### config.mk
export PLATFORM = asap7
export DESIGN_NAME = ram_reg_file
export DESIGN_NICKNAME = d
export VERILOG_FILES = /design/src/rtl/ram_reg_file.sv
export SDC_FILE = /design/constraint.sdc
export NUM_CORES = 1
export LEC_CHECK = 0
export BUFFER_PORTS_ARGS = -buffer_cell BUFx4_ASAP7_75t_R
export CAP_MARGIN = 30
export CORE_ASPECT_RATIO = 0.75
export CORE_MARGIN = 1
export CORE_UTILIZATION = 35
export CORNER = TC
export DETAILED_ROUTE_END_ITERATION = 10
export PLACE_DENSITY = 0.53
export SETUP_SLACK_MARGIN = 40.0
export SYNTH_ARGS = -nofsm -noshare
export SYNTH_HDL_FRONTEND = slang
export SYNTH_SLANG_ARGS = --single-unit
### constraint.sdc
# times in ps, capacitances in fF
create_clock -name clk -period 404 [get_ports clk]
set_clock_uncertainty 20 [all_clocks]
set_input_delay 40.4 -clock clk [delete_from_list [all_inputs] [get_ports clk]]
set_output_delay 40.4 -clock clk [all_outputs]
set_load 5 [all_outputs]
### src/rtl/ram_reg_file.sv
// ram_reg_file: 32x8 flip-flop register file, synchronous write, combinational read
module ram_reg_file #(
    parameter  int DATA_W = 8,
    parameter  int ADDR_W = 5,
    localparam int DEPTH  = 2 ** ADDR_W
) (
    input  logic              clk,
    input  logic              rst,
    input  logic              we,
    input  logic [ADDR_W-1:0] addr,
    input  logic [DATA_W-1:0] din,
    output logic [DATA_W-1:0] dout
);
    logic [DEPTH-1:0]  w_sel;
    logic [DATA_W-1:0] w_rd [DEPTH];
    assign w_sel = we ? DEPTH'(1) << addr : '0;
    for (genvar i = 0; i < DEPTH; i++) begin : g_reg
        logic [DATA_W-1:0] r_q;
        // one register per location; async clear beats any write on the same edge
        always_ff @(posedge clk or negedge rst)
            if (!rst) r_q <= '0;
            else if (w_sel[i]) r_q <= din;
        assign w_rd[i] = r_q;
    end
    assign dout = w_rd[addr];
endmodule

==> results by group, run 1 <==
Finish
  – Multi-input logic area: 89.7 µm²
  – Most frequent cells in the layout: NAND2x1, DFFASRHQNx1, TIEHIx1
  – Most common cell after layout, fill and taps aside: NAND2x1
  – Finished Core Util: 0.393
  – Fillers: 2850
  – Final instance area: 227 µm²
  – Ant diodes: 0
  – Seq. cell area: about 97 µm²
  – Largest regs: g.r_q x256
  – Final #Nets: ~1600
  – Most flops, register: g.r_q
  – Share of layout cells above drive strength 1: 0.315
  – Largest register FFs: between 200 and 300
  – Area Growth Syn to Fin: 11.4%

STA
  – Finish-stage setup viols: 0
  – Final hold violations: 0
  – RSZ-0062 raised after global routing: yes
  – Fmax: 2520 MHz
  – Period utilisation layout: 0.980
  – Final Max Tran Viols: 0
  – Slew HR: 0.0514
  – Min Tclk post-route: 396 ps
  – Measured slew at the worst slew-check pin: roughly 300 ps

GRT
  – Largest net degree at the start of global routing: 93
  – Vias in the first global route: roughly 12000
  – Overall Global Routing Usage: 0.0893
  – First-pass GRT wire length: ~7600 µm
  – GRT overflow: 0

Critical path
  – CP arrival: about 340 ps
  – Crit end category: output pin
  – Slowest cell on the critical path: DFFASRHQNx1
  – CP Max Fanout: 2
  – Slowest stage delay, CP: just over 70 ps
  – RR Startpoint: g_reg[11].r_q[3]
  – Crit path launch: g_reg[11].r_q[6]
  – Worst path cell trace: NAND2x1 > OA211x2 > OA33x2 > AO221x1 > OA31x2 > BUFx6f
  – Required time worst endpoint: about 340 ps
  – Crit path launch type: flip-flop
  – Critical path class: reg -> out

Synth
  – Post-synthesis sequential area ratio: 0.476
  – Mapped Cells: between 1000 and 1500
  – Distinct cells, synth: 32
  – Ys Warns: 1
  – Synthesized area: slightly above 200 µm²
  – Post-Synthesis Mean Instance Area: about 0.15 µm²
  – Synth Register Bits: 256

Detailed routing
  – Routed wire length: roughly 5200 µm
  – WL M2: roughly 2400 µm
  – Vias: ~14000
  – Wire per inst: roughly 2.8 µm
  – # DRC: 0
  – DR WL M4: roughly 530 µm
  – DR WL M3: 2180 µm
  – DR pass1 iterations: 4
  – Detailed Route Iter0 Violations: ~380
  – Antenna-violating nets left: 0
  – Vias per inst: roughly 8

Placed design
  – Placed cell areas: about 220 µm²
  – GPL Wtd Cong: between 0.5 and 0.6
  – Hpwl dp: 3350 µm
  – PortBufs: 23

Power
  – Int Pwr: about 1.5 mW
  – Clock share of power: 0.270
  – Net switching fraction of the power: 0.300
  – Sw power: approximately 0.66 mW
  – Pwr/cell area: between 9000 and 10000 nW/µm²
  – Total power: 2.19 mW
  – Flop pwr share: 0.470
  – Leak: about 160 nW
  – Peak supply drop: 3.21 mV
  – Logic pwr share: 0.261

CTS
  – CTS Buffer Depth: 3
  – H-tree levels: 1
  – Root Driver: BUFx8
  – TritonCTS Sinks: ~260
  – Clock-pin slew of the registers on the worst-case setup and hold paths: about 19 ps
  – Worst skew pair latency: 84 ps
  – Clock tree from TritonCTS: done
  – TritonCTS Buffers: 16

Die
  – Die ar.: between 600 and 700 µm²
  – Die Y: around 23 µm
  – Initial cell density of the core: 0.352
  – Chip width: 29.9 µm
  – Site Rows: 77
  – I/O pins: 24
  – Core box area: about 580 µm²

Status
  – Status: finished, final reports clean

Job
  – Max-Cap Viols: 0

Worst hold path
  – Hold Path Class: in -> reg
  – Hold_sp: din[1]
[worst max-delay path, delay by kind of cell, from the launching register on]
kind	cells	cell delay [ps]
DFF	1	70
and+or+nand+nor	1	12
buffers and inverters	1	20
AOI/OAI and AO/OA	4	144
[metal layers]
metal | vias to the layer above | part of all wire | GRT usage
M2 | 8391 | 0.46 | 0.263
M7 | - | 0 | 0
M6 | 0 | 0 | 0
M1 | 4854 | - | -
M5 | 0 | 0.011 | 0.00786
M3 | 907 | 0.42 | 0.149
M4 | 52 | 0.10 | 0.0231
[power groups by stage]
stage               clock network (mW)  registers [mW]  logic (mW)
floorplan                            0            1.02       0.470
global route                     0.618            1.04       0.598
finish                           0.590            1.03       0.570
detailed placement                   0            1.04       0.549
global placement                     0            1.04       0.545
CTS                              0.597            1.03       0.562
[logic make-up after synthesis]
kind of cell	after synthesis	synth area share
compound gates	448	0.250
buf+inv	235	0.0832
flops	256	0.476
other cells	1	0.000215
simple gates	427	0.190
[metrics by stage]
stage / hold WS, ps / setup TNS (ps) / cells / setup WS (ps)
after global placement: 27.3 / 0 / 1774 / 23.7
after global routing: 10.2 / -11.5 / 1828 / -5.83
after detailed placement: 28.3 / 0 / 1774 / 22.7
final: 12.5 / 0 / 1828 / 7.94
after CTS: 7.60 / 0 / 1821 / 0.402
after floorplan: -0.763 / 0 / 1622 / 103
[layout make-up]
class,instances,share of cell area
sequential,256,0.427
timing repair buffer,125,0.0566
clock buffer,23,0.0261
multi-input combinational,875,0.395
inverter,96,0.0191
tie,256,0.0493
tap,193,0.0248
clock inverter,4,0.00167
[final timing paths]
check / slack (ps) / cells past startpoint / to
min reg2reg: 49 / 2 / g_reg[5].r_q[0]
max: 8 / 6 / dout[6]
max in group asynchronous: 187 / 7 / g_reg[6].r_q[0]
max reg2reg: 224 / 4 / g_reg[11].r_q[3]
min in group asynchronous: 15 / 6 / g_reg[10].r_q[2]
min: 12 / 3 / g_reg[22].r_q[1]
[cells in the mapped netlist, drive strengths merged]
master | number | area (µm²)
AND2 | 18 | 1.57
AND3 | 4 | 0.350
AND4 | 4 | 0.408
AND5 | 5 | 1.46
AO21 | 70 | 6.12
AO221 | 22 | 3.21
AO222 | 6 | 1.05
AO31 | 9 | 2.10
AOI221 | 5 | 1.02
BUF | 139 | 12.7
DFFASRHQN | 256 | 97.0
INV | 96 | 4.30
NAND2 | 265 | 23.4
NOR2 | 69 | 6.04
OA21 | 205 | 20.9
OA211 | 73 | 8.51
OA22 | 5 | 0.729
OA31 | 8 | 1.75
OA33 | 8 | 1.17
OAI21 | 32 | 3.73
OAI22 | 5 | 0.729
OR2 | 19 | 1.66
OR3 | 37 | 3.24
OR4 | 6 | 0.612
TIEHI | 1 | 0.0437
[what timing repair did]
item                                    CTS  global route
resized for setup                        16             1
setup buffers                             8             6
endpoints found under the hold margin   212             1
hold buffers                             12             1
pin swaps                                13             3
endpoints found under the setup margin    8             8
Note: power is estimated with default switching activity, not from simulation.
==> inputs of run 2 (changes only) <==
BUFFER_PORTS_ARGS = default   (was -buffer_cell BUFx4_ASAP7_75t_R)
DONT_BUFFER_PORTS = 1   (was default)
PLACE_DENSITY = default   (was 0.53)
PLACE_DENSITY_LB_ADDON = 0.12   (was default)
==> run 2 against run 1 <==
Effect of this change:
- the flow now finishes with violations (max-slew violations)
- critical path depth shrank 1
- design area shrank 1.9%
- critical path type unchanged
- clock-buffer cell count grew 2
==> results by group, run 2 (synthesis gave the netlist of run 1 again) <==
Detailed routing
  – Detailed Route Iter0 Violations: 358 (-5.3%)
  – Vias: 14000 (-1.5%)
  – # DRC: 0 (unchanged)
  – Antenna-violating nets left: 0 (unchanged)
  – Wire per inst: 3.03 µm (+7.0%)
  – DR pass1 iterations: 4 (unchanged)
  – Vias per inst: 7.87 (+1.3%)
  – Routed wire length: 5390 µm (+4.0%)

GRT
  – First-pass GRT wire length: 7600 µm (+0.20%)
  – GRT overflow: 0 (unchanged)
  – Largest net degree at the start of global routing: 257 (+180%)
  – Overall Global Routing Usage: 0.0906 (+0.00125)
  – Vias in the first global route: 11200 (-3.9%)

Finish
  – Fillers: 2826 (-0.84%)
  – Largest register FFs: 256 (unchanged)
  – Final #Nets: 1590 (-3.2%)
  – Most flops, register: g.r_q
  – Multi-input logic area: 89.8 µm² (about the same)
  – Most common cell after layout, fill and taps aside: NAND2x1
  – Largest regs: g.r_q x256
  – Area Growth Syn to Fin: 9.27%
  – Seq. cell area: 97.0 µm² (unchanged)
  – Share of layout cells above drive strength 1: 0.292 (-0.0227)
  – Most frequent cells in the layout: NAND2x1, DFFASRHQNx1, TIEHIx1
  – Ant diodes: 0 (unchanged)

Job
  – Max-Cap Viols: 0 (unchanged)

CTS
  – CTS Buffer Depth: 3 (unchanged)
  – TritonCTS Sinks: 256 (unchanged)
  – Worst skew pair latency: 85 ps (about the same)
  – Clock tree from TritonCTS: done
  – Root Driver: BUFx8
  – Clock-pin slew of the registers on the worst-case setup and hold paths: 16 ps (-2 ps)
  – H-tree levels: 1 (unchanged)
  – TritonCTS Buffers: 16 (unchanged)

Placed design
  – Hpwl dp: 3100 µm (-7.5%)
  – Post-Place Worst Slack: 47.5 ps (+24.8 ps)
  – PortBufs: 0 (-100%)
  – GPL Wtd Cong: 0.562 (-2.1%)

STA
  – Measured slew at the worst slew-check pin: 326 ps (+22.7 ps)
  – Final Max Tran Viols: 24 (+24)
  – Min Tclk post-route: 387 ps (-8.86 ps)
  – Setup TNS: 0 ps (unchanged)
  – Final hold violations: 0 (unchanged)
  – Finish-stage setup viols: 0 (unchanged)
  – Setup ws final: 16.8 ps (+8.86 ps)
  – Period utilisation layout: 0.958 (-0.0219)
  – Slew HR: -0.0195 (-0.0709)
  – RSZ-0062 raised after global routing: yes
  – Fmax: 2580 MHz (+2.3%)
  – Final hold slack: 4.26 ps (-8.21 ps)

Critical path
  – Crit path launch type: flip-flop
  – Critical path class: reg -> out
  – CP arrival: 327 ps (-9 ps)
  – CP Max Fanout: 2 (unchanged)
  – Slowest cell on the critical path: DFFASRHQNx1
  – Required time worst endpoint: 344 ps (about the same)
  – Worst path cell trace: NAND2x1 > OA211x2 > OA33x2 > AO221x1 > OA31x2
  – Crit end category: output pin
  – Slowest stage delay, CP: 62 ps (-9 ps)

Die
  – Chip width: 29.9 µm (unchanged)
  – Die ar.: 684 µm² (unchanged)
  – I/O pins: 24 (unchanged)
  – Core box area: 578 µm² (unchanged)
  – Die Y: 22.9 µm (unchanged)
  – Site Rows: 77 (unchanged)
  – Initial cell density of the core: 0.352 (unchanged)

Power
  – Flop pwr share: 0.470 (about the same)
  – Total power: 2.18 mW (-0.30%)
  – Peak supply drop: 3.05 mV (-5.0%)
  – Net switching fraction of the power: 0.292 (-0.00821)
  – Int Pwr: 1.54 mW (+0.87%)
  – Pwr/cell area: 9790 nW/µm² (+1.7%)
  – Leak: 148 nW (-4.6%)
  – Clock share of power: 0.278 (+0.008)
  – Sw power: 0.637 mW (-3.0%)
  – Logic pwr share: 0.252 (-0.009)

Worst hold path
  – Hold Path Class: in -> async

Status
  – Failing checks: max-slew violations
  – Status: finished, violations left
## run 2: cell count changes in the layout (fill, tap and decap cells not counted), moves of 2 or more
cell,previous run,this run
BUFx12f,0,2
BUFx3,68,37
BUFx16f,14,16
BUFx4,14,0
BUFx2,15,27
BUFx6f,27,4
BUFx24,0,3
## run 2: worst paths after layout
check,endpoint,slack [ps],from,cells after the start
worst max-delay path,dout[5],17,g_reg[22].r_q[5],5
worst min-delay path,g_reg[9].r_q[2],4,rst,5
worst max register to register,g_reg[27].r_q[4],215,g_reg[27].r_q[4],5
worst min register to register,g_reg[25].r_q[3],49,g_reg[25].r_q[3],2
max in group asynchronous,g_reg[21].r_q[4],136,rst,6
min in group clk,g_reg[19].r_q[6],6,we,3
## run 2: layout make-up
type | count | share of cell area
clock inverter | 3 | 0.000982
multi-input combinational | 875 | 0.403
tie | 256 | 0.0503
sequential | 256 | 0.436
tap | 193 | 0.0253
inverter | 96 | 0.0194
clock buffer | 25 | 0.0284
timing repair buffer | 73 | 0.0365
## run 2: power by group through the flow
stage | Sequential [mW] | Combinational, mW | Clock, mW
after floorplan | 1.02 | 0.470 | 0
after global placement | 1.04 | 0.473 | 0
after detailed placement | 1.04 | 0.476 | 0
after CTS | 1.03 | 0.511 | 0.612
after global routing | 1.03 | 0.577 | 0.635
final | 1.03 | 0.550 | 0.605
## run 2: per-stage QoR
step,instances,instance area (µm²),util
after floorplan,1622,215,-
after global placement,1700,210,0.364
after detailed placement,1700,210,0.364
after CTS,1757,219,0.379
after global routing,1777,223,0.385
final,1777,223,0.385
## run 2: worst max-delay path, delay by kind of cell (launching register included)
family             cells  cell delay, ps
AOI/OAI and AO/OA      4             153
DFF                    1              62
and+or+nand+nor        1              21
## run 2: layer usage
metal	track usage	up-vias	wire, µm
M3	0.152	736	2250
M7	0	-	0
M6	0	0	0
M4	0.0277	50	540
M5	0.00809	0	60
M2	0.262	8451	2540
M1	-	4751	-
## run 2: timing repair
action                     4_1_cts  5_1_grt
hold endpoints to repair       512      148
setup endpoints to repair        8        8
hold buffers                    19        6
gates cloned                     0        2
pin swaps                       12        9
setup buffers                   10        9
resized for setup                0        9
